**config.mk**
```make
export PLATFORM = asap7
export DESIGN_NAME = gate_bist_flat
export DESIGN_NICKNAME = d
export VERILOG_FILES = /design/src/rtl/gate_bist_pkg.sv /design/src/rtl/gate_bist_if.sv /design/src/rtl/gate_bist_settle_timer.sv /design/src/rtl/gate_bist.sv /design/src/flat_wrapper.sv
export SDC_FILE = /design/constraint.sdc
export NUM_CORES = 1
export LEC_CHECK = 0
export BUFFER_PORTS_ARGS = -buffer_cell BUFx4_ASAP7_75t_R
export CAP_MARGIN = 20
export CORE_ASPECT_RATIO = 0.8
export CORE_UTILIZATION = 50
export CORNER = BC
export DETAILED_ROUTE_END_ITERATION = 6
export PLACE_DENSITY = 0.81
export SLEW_MARGIN = 30
export SYNTH_ARGS = -nofsm -noshare
export SYNTH_HDL_FRONTEND = slang
export SYNTH_SLANG_ARGS = --single-unit
```
**constraint.sdc**
```tcl
# times in ps, capacitances in fF
create_clock -name clk -period 466 [get_ports clk]
set_input_delay 139.8 -clock clk [delete_from_list [all_inputs] [get_ports clk]]
set_output_delay 139.8 -clock clk [all_outputs]
set_load 1 [all_outputs]
```
**src/rtl/gate_bist_pkg.sv**
```systemverilog
// Shared types and constants for the two-input gate BIST.
package gate_bist_pkg;
  localparam int unsigned NUM_VECTORS = 4;
  localparam int unsigned SETTLE_W    = 4;

  typedef enum logic [1:0] {
    IDLE,
    DRIVE,
    DONE
  } state_e;
endpackage

```
**src/rtl/gate_bist_if.sv**
```systemverilog
// Control, result and gate-under-test signals of gate_bist, bundled for port use.
interface gate_bist_if;
  import gate_bist_pkg::*;

  logic                   start;
  logic                   abort;
  logic [NUM_VECTORS-1:0] truthTable;
  logic                   dutA;
  logic                   dutB;
  logic                   dutOut;
  logic                   busy;
  logic                   done;
  logic                   allPassed;
  logic [NUM_VECTORS-1:0] failMask;
  logic [1:0]             vecIndex;

  modport master (
    output start, abort, truthTable, dutOut,
    input  dutA, dutB, busy, done, allPassed, failMask, vecIndex
  );

  modport slave (
    input  start, abort, truthTable, dutOut,
    output dutA, dutB, busy, done, allPassed, failMask, vecIndex
  );
endinterface

```
**src/rtl/gate_bist_settle_timer.sv**
```systemverilog
// Loadable down-counter that times how long each vector is held before sampling.
module settle_timer
  import gate_bist_pkg::*;
(
  input  logic                clk,
  input  logic                rst_n,
  input  logic                load_i,
  input  logic [SETTLE_W-1:0] load_val_i,
  input  logic                dec_i,
  output logic                zero_o
);
  logic [SETTLE_W-1:0] cnt_q;

  always_ff @(posedge clk or negedge rst_n) begin
    if (!rst_n) begin
      cnt_q <= '0;
    end else if (load_i) begin
      cnt_q <= load_val_i;
    end else if (dec_i && (cnt_q != '0)) begin
      cnt_q <= cnt_q - 1'b1;
    end
  end

  assign zero_o = (cnt_q == '0);
endmodule

```
**src/rtl/gate_bist.sv**
```systemverilog
// Exhaustive 2-input gate tester: steps all four input vectors, holds each SETTLE
// cycles, and compares the gate output against a captured truth table.
module gate_bist
  import gate_bist_pkg::*;
#(
  parameter int unsigned SETTLE = 1
) (
  input logic        clk,
  input logic        resetN,
  gate_bist_if.slave bus
);
  localparam logic [SETTLE_W-1:0] RELOAD   = SETTLE_W'(SETTLE - 1);
  localparam logic [1:0]          LAST_VEC = 2'(NUM_VECTORS - 1);

  state_e                 state_q;
  logic [NUM_VECTORS-1:0] tt_q;
  logic [NUM_VECTORS-1:0] fail_q;
  logic [NUM_VECTORS-1:0] fail_d;
  logic [1:0]             idx_q;
  logic                   dut_a_q;
  logic                   dut_b_q;
  logic                   busy_q;
  logic                   done_q;
  logic                   all_q;

  logic                   tmr_load;
  logic [SETTLE_W-1:0]    tmr_val;
  logic                   tmr_dec;
  logic                   tmr_zero;
  logic                   mismatch;

  settle_timer u_settle (
    .clk       (clk),
    .rst_n     (resetN),
    .load_i    (tmr_load),
    .load_val_i(tmr_val),
    .dec_i     (tmr_dec),
    .zero_o    (tmr_zero)
  );

  always_comb begin
    // Case inequality so an X/Z gate output counts as a failure in simulation.
    mismatch = (bus.dutOut !== tt_q[idx_q]);
    fail_d   = fail_q | (NUM_VECTORS'(mismatch) << idx_q);

    tmr_load = 1'b0;
    tmr_val  = RELOAD;
    tmr_dec  = 1'b0;
    if (bus.abort) begin
      tmr_load = 1'b1;
      tmr_val  = '0;
    end else begin
      case (state_q)
        IDLE, DONE: tmr_load = bus.start;
        DRIVE: begin
          if (!tmr_zero)             tmr_dec  = 1'b1;
          else if (idx_q != LAST_VEC) tmr_load = 1'b1;
        end
        default: ;
      endcase
    end
  end

  always_ff @(posedge clk or negedge resetN) begin
    if (!resetN) begin
      state_q <= IDLE;
      tt_q    <= '0;
      fail_q  <= '0;
      idx_q   <= '0;
      dut_a_q <= 1'b0;
      dut_b_q <= 1'b0;
      busy_q  <= 1'b0;
      done_q  <= 1'b0;
      all_q   <= 1'b0;
    end else if (bus.abort) begin
      state_q <= IDLE;
      fail_q  <= '0;
      idx_q   <= '0;
      dut_a_q <= 1'b0;
      dut_b_q <= 1'b0;
      busy_q  <= 1'b0;
      done_q  <= 1'b0;
      all_q   <= 1'b0;
    end else begin
      case (state_q)
        IDLE, DONE: begin
          if (bus.start) begin
            state_q <= DRIVE;
            tt_q    <= bus.truthTable;
            fail_q  <= '0;
            idx_q   <= '0;
            dut_a_q <= 1'b0;
            dut_b_q <= 1'b0;
            busy_q  <= 1'b1;
            done_q  <= 1'b0;
            all_q   <= 1'b0;
          end
        end
        DRIVE: begin
          if (tmr_zero) begin
            fail_q <= fail_d;
            if (idx_q == LAST_VEC) begin
              state_q <= DONE;
              dut_a_q <= 1'b0;
              dut_b_q <= 1'b0;
              busy_q  <= 1'b0;
              done_q  <= 1'b1;
              all_q   <= (fail_d == '0);
            end else begin
              idx_q              <= idx_q + 2'd1;
              {dut_a_q, dut_b_q} <= idx_q + 2'd1;
            end
          end
        end
        default: state_q <= IDLE;
      endcase
    end
  end

  assign bus.dutA      = dut_a_q;
  assign bus.dutB      = dut_b_q;
  assign bus.busy      = busy_q;
  assign bus.done      = done_q;
  assign bus.allPassed = all_q;
  assign bus.failMask  = fail_q;
  assign bus.vecIndex  = idx_q;
endmodule
```
**src/flat_wrapper.sv**
```systemverilog
// flat-port wrapper written by rule: the top's interface ports become plain ports
module gate_bist_flat import gate_bist_pkg::*;
#(
  parameter int unsigned SETTLE = 1
)
  (clk, resetN, bus_start, bus_abort, bus_truthTable, bus_dutOut, bus_dutA, bus_dutB, bus_busy, bus_done, bus_allPassed, bus_failMask, bus_vecIndex);
  gate_bist_if bus_i ();
  input logic clk;
  input logic resetN;
  input wire logic [$bits(bus_i.start)-1:0] bus_start;
  input wire logic [$bits(bus_i.abort)-1:0] bus_abort;
  input wire logic [$bits(bus_i.truthTable)-1:0] bus_truthTable;
  input wire logic [$bits(bus_i.dutOut)-1:0] bus_dutOut;
  output wire logic [$bits(bus_i.dutA)-1:0] bus_dutA;
  output wire logic [$bits(bus_i.dutB)-1:0] bus_dutB;
  output wire logic [$bits(bus_i.busy)-1:0] bus_busy;
  output wire logic [$bits(bus_i.done)-1:0] bus_done;
  output wire logic [$bits(bus_i.allPassed)-1:0] bus_allPassed;
  output wire logic [$bits(bus_i.failMask)-1:0] bus_failMask;
  output wire logic [$bits(bus_i.vecIndex)-1:0] bus_vecIndex;
  assign bus_i.start = bus_start;
  assign bus_i.abort = bus_abort;
  assign bus_i.truthTable = bus_truthTable;
  assign bus_i.dutOut = bus_dutOut;
  assign bus_dutA = bus_i.dutA;
  assign bus_dutB = bus_i.dutB;
  assign bus_busy = bus_i.busy;
  assign bus_done = bus_i.done;
  assign bus_allPassed = bus_i.allPassed;
  assign bus_failMask = bus_i.failMask;
  assign bus_vecIndex = bus_i.vecIndex;
  gate_bist #(.SETTLE(SETTLE)) u_core (.clk(clk), .resetN(resetN), .bus(bus_i));
endmodule
```
======== Yosys cells after proc, flatten, opt, wreduce, memory -nomap -nowiden ========
Index checks and enable logic that the tools add are counted.
word-level totals
  bits in registers ....................... 21
  input port bits ......................... 9
  output and inout port bits .............. 11
  word-level logic and storage cells ...... 85
operators by class
  add/sub/neg operators ................... 2
  order comparisons ....................... 1
  equality and inequality tests ........... 9
  shifts and indexed selects .............. 1
  mux-type cells .......................... 47
  bitwise logic cells ..................... 2
  reduce and logical (&&, ||, !) cells .... 13
operators by type and width
  operator               number
  $mux W1                24
  $mux W4                5
  $mux W2                8
  $pmux W1 S2            6
  $reduce_and A3 Y1      3
  $logic_not A4 Y1       2
  $pmux W2 S2            2
  $pmux W4 S2            1
  $reduce_and A4 Y1      2
  $ne A3 B2 Y1 const B   2
  $ne A3 B3 Y1 const B   2
  $eq A2 B2 Y1 const B   2
  $or A4 B4 Y4           1
  $reduce_bool A4 Y1     1
  $shl A1 B2 Y4          1
  $sub A4 B1 Y4 const B  1
  $lt A2 B3 Y1 const B   1
  $reduce_bool A3 Y1     1
  $add A2 B1 Y2 const B  1
  $bmux W1 S2            1
  $eq A2 B1 Y1 const B   1
  $logic_not A2 Y1       1
  $ne A2 B2 Y1 const B   1
  $reduce_bool A2 Y1     1
  other kinds (4)        4

======== Longest topological paths before layout ========
Gate-level depths: netlist of run 1.
  word-level depth ........................ 10
  mapped depth ............................ 6
  depth with buffers taken out ............ 5

======== By module ========
A second synthesis of run 1 with hierarchy kept.
second synthesis, totals
  cell total of the unflattened synthesis .. 123
  area total of the unflattened synthesis .. 16.898 um2
by module, submodules not included
  module        instances  cells an instance  area an instance (um2)  sequential area each (um2)
  gate_bist     1          97                 13.151                  6.444
  settle_timer  1          26                 3.747                   1.516

======== Least setup slack after synthesis of run 1 ========
No wires, ideal clock.
  path kind ............................... input to register
  from .................................... in bus_abort
  to ...................................... reg u_core.u_settle.cnt_q[2]
  library setup time ...................... 14.6 ps
  arrival time ............................ 238.8 ps
  required time ........................... 451.4 ps
  slack ................................... 212.5 ps
  cell stages on the path ................. 6
  buffers on the path ..................... 1
  cells stage by stage .................... INVx2 > AND3x1 > BUFx6f > AND3x1 > AND3x1 > OA21x2
between the ends
  cells in the longest elaborated chain, start to end .. 3
  elaborated cells between the ends (all ways) .. 5
  those cells by class .................... mux: 3; reduce/logical: 2
RTL lines
  what                                 line                          text
  start: declaration                   flat_wrapper.sv:11            input wire logic [$bits(bus_i.abort)-1:0] bus_abort;
  $mux W1                              gate_bist.sv:49               if (bus.abort) begin
  $logic_and A1 B1 Y1                  gate_bist_settle_timer.sv:19  end else if (dec_i && (cnt_q != '0)) begin
  $reduce_bool A2 Y1 (no source line)  -
  end signal: assignment               gate_bist_settle_timer.sv:18  cnt_q <= load_val_i;
  end signal: assignment               gate_bist_settle_timer.sv:20  cnt_q <= cnt_q - 1'b1;
  end: declaration                     gate_bist_settle_timer.sv:12  logic [SETTLE_W-1:0] cnt_q;
Several ways; a longest one is shown, not always the timed one.
A chain may end at the register's enable or synchronous reset.

======== Final worst setup path of run 1 ========
  from .................................... reg u_core.idx_q[1] (netlist: u_core.bus.vecIndex[1])
  to ...................................... out bus_vecIndex[1]
RTL lines
  what                      line                text
  start: declaration        gate_bist.sv:19     logic [1:0] idx_q;
  start signal: assignment  gate_bist.sv:110    idx_q <= idx_q + 2'd1;
  end: declaration          flat_wrapper.sv:20  output wire logic [$bits(bus_i.vecIndex)-1:0] bus_vecIndex;
No word-level cell between the ends.

==> results of run 1 <==
## how the worst max path moves through the flow
stage                                       start                              endpoint  slack, ps  depth (start not counted)
2_1_floorplan                           bus_abort  u_core.u_settle.cnt_q[2]$_DFFE_PN0P_        213                          6
3_3_place_gp                            bus_abort  u_core.u_settle.cnt_q[2]$_DFFE_PN0P_        184                          6
3_5_place_dp                            bus_abort  u_core.u_settle.cnt_q[2]$_DFFE_PN0P_        181                          6
6_report       u_core.bus.vecIndex[1]$_DFFE_PN0P_                       bus_vecIndex[1]        173                          2
5_1_grt        u_core.bus.vecIndex[1]$_DFFE_PN0P_                       bus_vecIndex[1]        166                          2
4_1_cts        u_core.bus.vecIndex[1]$_DFFE_PN0P_                       bus_vecIndex[1]        174                          2
## kinds of logic (layout without fill, tap and decap cells)
kind of cell / count (synthesis) / after routing / share of synthesized area
simple gates: 35 / 35 / 0.198
compound gates: 29 / 29 / 0.199
buf+inv: 22 / 42 / 0.0747
flops: 21 / 21 / 0.486
xor+xnor: 4 / 4 / 0.0400
other cells: 1 / 21 / 0.00267
## report_power, final
part           leakage, nW  switching, mW  internal, mW
Combinational         7.13         0.0186        0.0182
Sequential            2.19        0.00701        0.0500
Clock                0.174         0.0201        0.0115
Total                 9.50         0.0457        0.0797
## routing by layer
metal | vias to the layer above | share of wire
M7 | - | 0
M6 | 0 | 0
M5 | 0 | 0.040
M4 | 12 | 0.12
M3 | 62 | 0.47
M2 | 603 | 0.37
M1 | 428 | -
## placed cells by master, fill, tap and decap left out, types with 2 or more instances in the layout
| cell | netlist | layout |
|---|---|---|
| OA211x2 | 4 | 4 |
| INVx2 | 3 | 3 |
| AND4x1 | 2 | 2 |
| OR2x2 | 3 | 3 |
| XNOR2x2 | 3 | 3 |
| TIEHIx1 | 1 | 21 |
| BUFx2 | 0 | 4 |
| NOR2x1 | 10 | 10 |
| OR4x1 | 2 | 2 |
| OAI22x1 | 4 | 4 |
| NAND2x1 | 6 | 6 |
| AND4x2 | 2 | 2 |
| DFFASRHQNx1 | 21 | 21 |
| AO21x1 | 7 | 7 |
| BUFx4 | 0 | 19 |
| AND3x1 | 7 | 7 |
| OA21x2 | 5 | 5 |
| AOI21x1 | 2 | 2 |
| INVx1 | 16 | 16 |
| OAI21x1 | 5 | 5 |
## state kept, by name, summed over array words and instances (netlist names)
name	cells
u_core.bus.busy	1
u_core.bus.vecIndex	2
u_core.bus.dutA	1
u_core.tt_q	4
u_core.bus.done	1
u_core.state_q	2
u_core.u_settle.cnt_q	4
u_core.bus.dutB	1
u_core.bus.failMask	4
u_core.bus.allPassed	1
## synth_stat cells (all sizes together)
cell type / number / area (um^2)
AND2: 1 / 0.0875
AND3: 7 / 0.612
AND4: 4 / 0.437
AO21: 8 / 0.714
AOI21: 2 / 0.233
AOI211: 1 / 0.175
BUF: 3 / 0.350
DFFASRHQN: 21 / 7.96
INV: 19 / 0.875
NAND2: 7 / 0.671
NOR2: 10 / 0.875
OA21: 5 / 0.510
OA211: 4 / 0.467
OAI21: 5 / 0.583
OAI22: 4 / 0.583
OR2: 3 / 0.262
OR3: 1 / 0.0875
OR4: 2 / 0.204
TIEHI: 1 / 0.0437
XNOR2: 4 / 0.656
## layout make-up
class / count / area share
Clock buffer: 4 / 0.0144
Sequential cell: 21 / 0.394
Tap cell: 36 / 0.0520
Inverter: 19 / 0.0433
Timing Repair Buffer: 19 / 0.0960
Multi-Input combinational cell: 68 / 0.355
Tie cell: 21 / 0.0455
## metrics by stage
stage	utilization	total power, mW	area, um^2	setup slack [ps]	hold slack [ps]
after detailed placement	0.643	0.0953	19.9	181	38.6
final	0.652	0.125	20.2	173	38.5
after floorplan	-	0.0861	17.3	213	37.0
after global placement	0.643	0.0948	19.9	184	38.2
after global routing	0.652	0.130	20.2	166	40.5
after CTS	0.652	0.126	20.2	174	38.7
## worst max-delay path, stage by stage, from the launching register on
cell and delay (ps):
DFFASRHQNx1 72, INVx2 21, BUFx4 23
==> impl_metrics.toml, run 1 <==
[run_status]
outcome = "completed"

[die]
core_um2 = 31.0
pin_count = 20
die-area_um2 = 59.8
rows = 18
fp.dieW_um = 8.40
fp.dieH_um = 7.12
start_util = 0.529

[clock_network]
clkLatencyLatePin_ps = 35
cts_buffers = 3
clock_path_buffers = 2
clk_pin_slew_ps = 25
root_buffer = "BUFx2"
cts_tree = "built"
postCtsResizedCells = 0
cts_hold_buf = 0
post-cts-setup-buffers = 0
cts.sinks = 21
htree_levels = 1

[timing]
rsz0062_at_grt = "false"
clock_skew_ps = 3.00
setup_violations = 0
worst_slew_pin_slew_ps = 82.8
maxSlewHeadroom = 0.741
finalCritPeriodShare = 0.629
timing.fmax_mhz = 3410
slew_violations = 0
hold_viol = 0
period_minus_slack_ps = 293
finalSetupTns_ps = 0

[detailed_routing]
vias_per_cell = 5.88
drt_iter0_markers = 41
wl_m2_um = 101
antenna_left = 0
drc = 0
post_drt_wl_per_cell_um = 1.46
drt_wl_total_um = 274
via_count = 1105
detail_route.first_pass.iterations = 2
wl_m4_um = 33
m3WireLength_um = 128

[global_route]
grt_util_m3 = 0.125
use_m4 = 0.0321
grt_use_total = 0.0645
grt_pass1_vias = 1084
grt_pass1_wl_um = 479
top_usage_layer = "M2"
grt_max_degree = 22
gr-usage-m2 = 0.140
grt-ovfl-total = 0

[placement]
portBuffers = 19
gp_congestion = 0.485
hpwl_um = 221
dp.cells = 184

[cells_and_area]
diodes = 0
register_area_um2 = 7.96
fin_cells = 188
fill_cells = 170
fin_nets = 162
drive_above_1_share = 0.303
areaGrowthSynthToFinish_pct = 23.2
multi_input_area_um2 = 7.16

[critical_path]
critPathKind = "register to output port"
r2r_end = "u_core.bus.failMask[1]$_DFFE_PN0P_"
cp_max_fo = 10
cp-start-kind = "register"
arrival_ps = 153
endpoint_kind = "output port"
ff2ff_setup_slack_ps = 273
timing.rr.start = "u_core.bus.vecIndex[0]$_DFFE_PN0P_"
required_ps = 326
rr_worst_depth = 5

[pwr]
powerDensity_mw_per_mm2 = 6210
leakagePower_nw = 9.50
peakVddDrop_mv = 1.71

[hold_path]
hold_class = "register to register"
hold_end = "u_core.bus.done$_DFFE_PN0P_"
hp-start = "u_core.bus.done$_DFFE_PN0P_"
hold_depth = 1

[synthesis]
synth-warning-count = 1
avgSynthCellArea_um2 = 0.146
yosysSeqAreaShare = 0.486
ys_seq_elements = 21
syn-cell-area_um2 = 16.4
yosysUniqueCellTypes = 27
synth_cells = 112

[run]
drv_cap = 0
No activity file was read; power rests on OpenSTA's default activity.
==> run 2: changes to the inputs <==
--- a/config.mk
+++ b/config.mk
@@ -5,13 +5,14 @@
 export SDC_FILE = /design/constraint.sdc
 export NUM_CORES = 1
 export LEC_CHECK = 0
+export ABC_AREA = 1
 export BUFFER_PORTS_ARGS = -buffer_cell BUFx4_ASAP7_75t_R
 export CAP_MARGIN = 20
 export CORE_ASPECT_RATIO = 0.8
 export CORE_UTILIZATION = 50
 export CORNER = BC
 export DETAILED_ROUTE_END_ITERATION = 6
-export PLACE_DENSITY = 0.81
+export PLACE_DENSITY = 0.83
 export SLEW_MARGIN = 30
 export SYNTH_ARGS = -nofsm -noshare
 export SYNTH_HDL_FRONTEND = slang
==> constraint.sdc (replaced) <==
# times in ps, capacitances in fF
create_clock -name clk -period 260 [get_ports clk]
set_input_delay 78 -clock clk [delete_from_list [all_inputs] [get_ports clk]]
set_output_delay 78 -clock clk [all_outputs]
set_load 1 [all_outputs]
==> run 2 against run 1 <==
Effect of this change: first-iteration DRC count fell by 54%; critical path type unchanged; via count rose by 4.6%; highest routed layer unchanged; clock power rose by 78%; combinational power rose by 110%.
==> impl_metrics.toml, run 2 <==
[cells_and_area]
fin_util = 0.637
areaGrowthSynthToFinish_pct = 22.6
drive_above_1_share = 0.235
final_cell_mix = "21 x INVx1, 21 x DFFASRHQNx1, 21 x TIEHIx1"
fin_nets = 180
diodes = 0

[timing]
rsz0062_at_grt = "false"
period_minus_slack_ps = 236
maxSlewHeadroom = 0.746
timing.fmax_mhz = 4240
worst_slew_pin_slew_ps = 81.3
finalSetupTns_ps = 0
setup_violations = 0
clock_skew_ps = 2.39
slew_violations = 0
hold_viol = 0
finalCritPeriodShare = 0.907

[synthesis]
yosysSeqAreaShare = 0.457
synthArstFlopShare = 1.00
synth_ff_type = "DFFASRHQNx1"
yosys.area.top_type_share = 0.457
synth_commonest_cells = "21 x DFFASRHQNx1, 21 x INVx1, 19 x NOR2x1"
avgSynthCellArea_um2 = 0.134
synth_cells = 130
synth_area_leaders = "DFFASRHQNx1 46%, NOR2x1 9.5%, AO21x1 9.0%, OAI21x1 6.0%, AOI21x1 5.4%"
synth-warning-count = 1
yosysUniqueCellTypes = 23
syn-cell-area_um2 = 17.4
synth_top_area_cell = "DFFASRHQNx1"
ys_seq_elements = 21

[clock_network]
postCtsResizedCells = 0
post-cts-setup-buffers = 0
root_buffer = "BUFx2"
cts_hold_buf = 0
htree_levels = 1
clkLatencyLatePin_ps = 34
clock_path_buffers = 2
cts_tree = "built"
clk_pin_slew_ps = 25
cts.sinks = 21
cts_buffers = 3

[detailed_routing]
via_count = 1156
vias_per_cell = 5.56
drt_iter0_markers = 19
detail_route.first_pass.iterations = 3
drt_wl_total_um = 282
post_drt_wl_per_cell_um = 1.36
antenna_left = 0
drc = 0

[die]
die-area_um2 = 62.6
pin_count = 20
core_um2 = 33.5
fp.dieW_um = 8.60
fp.dieH_um = 7.28
rows = 19
start_util = 0.519

[critical_path]
endpoint_kind = "output port"
cp-start-kind = "register"
required_ps = 182
critPathKind = "register to output port"
cp_max_fo = 7
arrival_ps = 158

[pwr]
peakVddDrop_mv = 3.15
powerDensity_mw_per_mm2 = 10900
leakagePower_nw = 10.3

[hold_path]
hold_class = "register to register"

[global_route]
grt-ovfl-total = 0
grt_pass1_vias = 1187
grt_pass1_wl_um = 495
grt_use_total = 0.0602
grt_max_degree = 22

[run_status]
outcome = "completed"

[placement]
hpwl_um = 231
gp_congestion = 0.477
portBuffers = 19

[run]
drv_cap = 0
==> run 2: report_power, final <==
part,internal (mW),switching [mW]
clock,0.0206,0.0354
combinational,0.0331,0.0437
sequential,0.0891,0.0112
==> run 2: final cells by class <==
| type | instances | area, um^2 |
|---|---|---|
| tie cells | 21 | 0.919 |
| inverters | 28 | 1.37 |
| multi-input cells | 77 | 7.76 |
| flip-flops and latches | 21 | 7.96 |
| clock buffers | 4 | 0.292 |
| well taps | 38 | 1.11 |
| fillers | 191 | 12.2 |
| repair buffers | 19 | 1.94 |
==> run 2: final timing paths <==
| kind | start | endpoint | slack [ps] | depth (start not counted) |
|---|---|---|---|---|
| worst max register to register | u_core.bus.vecIndex[0]$_DFFE_PN0P_ | u_core.bus.allPassed$_DFFE_PN0P_ | 60 | 8 |
| worst min-delay path | u_core.bus.dutA$_DFFE_PN0P_ | u_core.bus.dutA$_DFFE_PN0P_ | 39 | 1 |
| min in group asynchronous | resetN | u_core.tt_q[2]$_DFFE_PN0P_ | 45 | 1 |
| max in group asynchronous | resetN | u_core.bus.allPassed$_DFFE_PN0P_ | 202 | 1 |
| worst max-delay path | u_core.bus.vecIndex[1]$_DFFE_PN0P_ | bus_vecIndex[1] | 24 | 2 |
| worst min register to register | u_core.bus.dutA$_DFFE_PN0P_ | u_core.bus.dutA$_DFFE_PN0P_ | 39 | 1 |
==> run 2: metrics by stage <==
stage / instance area, um^2 / setup WS [ps] / hold slack (ps) / power [mW] / instances
2_1_floorplan: 18.3 / 49.9 / 37.0 / 0.163 / 150
3_3_place_gp: 21.1 / 24.9 / 38.4 / 0.179 / 204
3_5_place_dp: 21.1 / 21.9 / 38.5 / 0.180 / 204
4_1_cts: 21.3 / 24.0 / 38.8 / 0.236 / 208
5_1_grt: 21.3 / 18.8 / 39.9 / 0.242 / 208
6_report: 21.3 / 24.1 / 38.8 / 0.233 / 208
==> run 2: per-layer routing <==
layer / track usage / vias up / wire length [um]
M1: - / 463 / -
M2: 0.125 / 628 / 111
M3: 0.125 / 50 / 136
M4: 0.0213 / 15 / 19
M5: 0.0234 / 0 / 14
M6: 0 / 0 / 0
M7: 0 / - / 0
==> run 2: cells by family (layout without fill, tap and decap cells) <==
| logic type | count (synthesis) | count (layout) | synth area share |
|---|---|---|---|
| and+or+nand+nor | 38 | 38 | 0.215 |
| other | 1 | 21 | 0.00251 |
| AOI/OAI and AO/OA | 39 | 39 | 0.230 |
| DFF | 21 | 21 | 0.457 |
| buffers and inverters | 31 | 51 | 0.0946 |
==> run 2: worst max-delay path, stage by stage, from the launching register on <==
cell and delay (ps):
DFFASRHQNx1 68, INVx2 29, BUFx4 26
==> run 3: changes to the inputs <==
--- a/config.mk
+++ b/config.mk
@@ -9,10 +9,10 @@
 export BUFFER_PORTS_ARGS = -buffer_cell BUFx4_ASAP7_75t_R
 export CAP_MARGIN = 20
 export CORE_ASPECT_RATIO = 0.8
-export CORE_UTILIZATION = 50
+export CORE_UTILIZATION = 25
 export CORNER = BC
 export DETAILED_ROUTE_END_ITERATION = 6
-export PLACE_DENSITY = 0.83
+export PLACE_DENSITY = 0.53
 export SLEW_MARGIN = 30
 export SYNTH_ARGS = -nofsm -noshare
 export SYNTH_HDL_FRONTEND = slang
==> run 3 against run 2 <==
Effect of this change: non-clock buffer count unchanged; sequential cell count unchanged; final cell count grew 7.7%; combinational power is essentially flat; clock-buffer cell count unchanged; worst hold slack better by 0.26 ps; setup slack worse by 0.091 ps; die area is 71% higher; wire length rose by 6.7%; first-iteration DRC count shrank 89%; utilization is 31 points lower; critical path type unchanged.
==> impl_metrics.toml, run 3 (synthesized netlist as in run 2, its figures left out) <==
[die]
rows = 27
start_util = 0.257
fp.dieW_um = 11.3
pin_count = 20
fp.dieH_um = 9.46
core_um2 = 67.7
die-area_um2 = 107

[clock_network]
cts.sinks = 21
clk_pin_slew_ps = 26
postCtsResizedCells = 0
cts_hold_buf = 0
post-cts-setup-buffers = 0
cts_tree = "built"
clock_path_buffers = 2
htree_levels = 1
root_buffer = "BUFx2"
cts_buffers = 3
clkLatencyLatePin_ps = 34

[timing]
hold_viol = 0
finalSetupTns_ps = 0
worst_slew_pin_slew_ps = 79.5
clock_skew_ps = 2.40
period_minus_slack_ps = 236
slew_violations = 0
timing.fmax_mhz = 4240
finalCritPeriodShare = 0.908
setup_violations = 0
maxSlewHeadroom = 0.751
rsz0062_at_grt = "false"
hold_ws_ps = 39.0

[pwr]
powerDensity_mw_per_mm2 = 10700
leakagePower_nw = 10.3
peakVddDrop_mv = 1.84
power_mw = 0.234

[critical_path]
cp_max_fo = 7
cp-start-kind = "register"
slowest_delay_ps = 68
crit_buf_inv = 2
cp_top_family = "flip-flops"
arrival_ps = 158
endpoint_kind = "output port"
crit_chain = "INVx2 > BUFx4"
crit_slowest_cell = "DFFASRHQNx1"
critPathKind = "register to output port"
required_ps = 182

[detailed_routing]
drt_wl_total_um = 301
vias_per_cell = 5.03
m3WireLength_um = 129
wl_m4_um = 22
drt_iter0_markers = 2
detail_route.first_pass.iterations = 2
antenna_left = 0
post_drt_wl_per_cell_um = 1.34
wl_m2_um = 137
drc = 0
via_count = 1126

[global_route]
grt_use_total = 0.0385
grt_util_m3 = 0.0661
gr-usage-m2 = 0.0923
use_m4 = 0.0184
grt_max_degree = 22
grt-ovfl-total = 0
grt_pass1_wl_um = 508
top_usage_layer = "M2"
grt_pass1_vias = 1068

[run_status]
outcome = "completed"

[hold_path]
hold_class = "register to register"

[cells_and_area]
fin_cells = 224
areaGrowthSynthToFinish_pct = 25.3
drive_above_1_share = 0.235
final_cell_mix = "21 x INVx1, 21 x DFFASRHQNx1, 21 x TIEHIx1"
diodes = 0
fin_nets = 180

[placement]
dp.cells = 220
gp_congestion = 0.521
portBuffers = 19
hpwl_um = 246

[run]
drv_cap = 0
-- run 3: final timing paths --
kind                                                          from                                to  slack (ps)  cells after the start
worst max-delay path            u_core.bus.vecIndex[1]$_DFFE_PN0P_                   bus_vecIndex[1]          24                      2
worst min register to register         u_core.bus.dutA$_DFFE_PN0P_       u_core.bus.dutA$_DFFE_PN0P_          39                      1
worst min-delay path                   u_core.bus.dutA$_DFFE_PN0P_       u_core.bus.dutA$_DFFE_PN0P_          39                      1
max in group asynchronous                                   resetN        u_core.tt_q[3]$_DFFE_PN0P_         202                      1
worst max register to register  u_core.bus.vecIndex[0]$_DFFE_PN0P_  u_core.bus.allPassed$_DFFE_PN0P_          60                      8
min in group asynchronous                                   resetN       u_core.bus.dutA$_DFFE_PN0P_          45                      1
-- run 3: final cells by class --
| class | count | area [um^2] |
|---|---|---|
| clock buffers | 4 | 0.292 |
| inverters | 28 | 1.37 |
| tie cells | 21 | 0.919 |
| multi-input cells | 77 | 7.76 |
| well taps | 54 | 1.57 |
| repair buffers | 19 | 1.94 |
| fillers | 356 | 45.9 |
| flip-flops and latches | 21 | 7.96 |
-- run 3: worst reg2reg max path, stage by stage (launching register included) --
cell         delay (ps)
DFFASRHQNx1          78
INVx4                19
NOR2x1               13
NOR2x1               12
OAI21x1              15
AOI21x1              15
AOI21x1              18
NAND3x1              11
OAI21x1              10
-- run 3: per-stage QoR --
step	cell area (um^2)	worst slack, ps	util
6_report	21.8	24.0	0.322
5_1_grt	21.8	15.2	0.322
4_1_cts	21.8	21.1	0.322
3_5_place_dp	21.5	21.8	0.318
3_3_place_gp	21.5	23.4	0.318
2_1_floorplan	18.3	49.9	-
-- run 3: layer usage --
| layer | up-vias | part of all wire |
|---|---|---|
| M3 | 37 | 0.43 |
| M6 | 0 | 0 |
| M5 | 0 | 0.037 |
| M7 | - | 0 |
| M2 | 612 | 0.46 |
| M4 | 14 | 0.073 |
| M1 | 463 | - |
-- run 3: power breakdown --
group	internal, mW	total, mW	leakage, nW	switching (mW)
registers	0.0891	0.100	2.19	0.0111
logic	0.0331	0.0768	7.98	0.0437
clock network	0.0206	0.0573	0.174	0.0366
total	0.143	0.234	10.3	0.0914
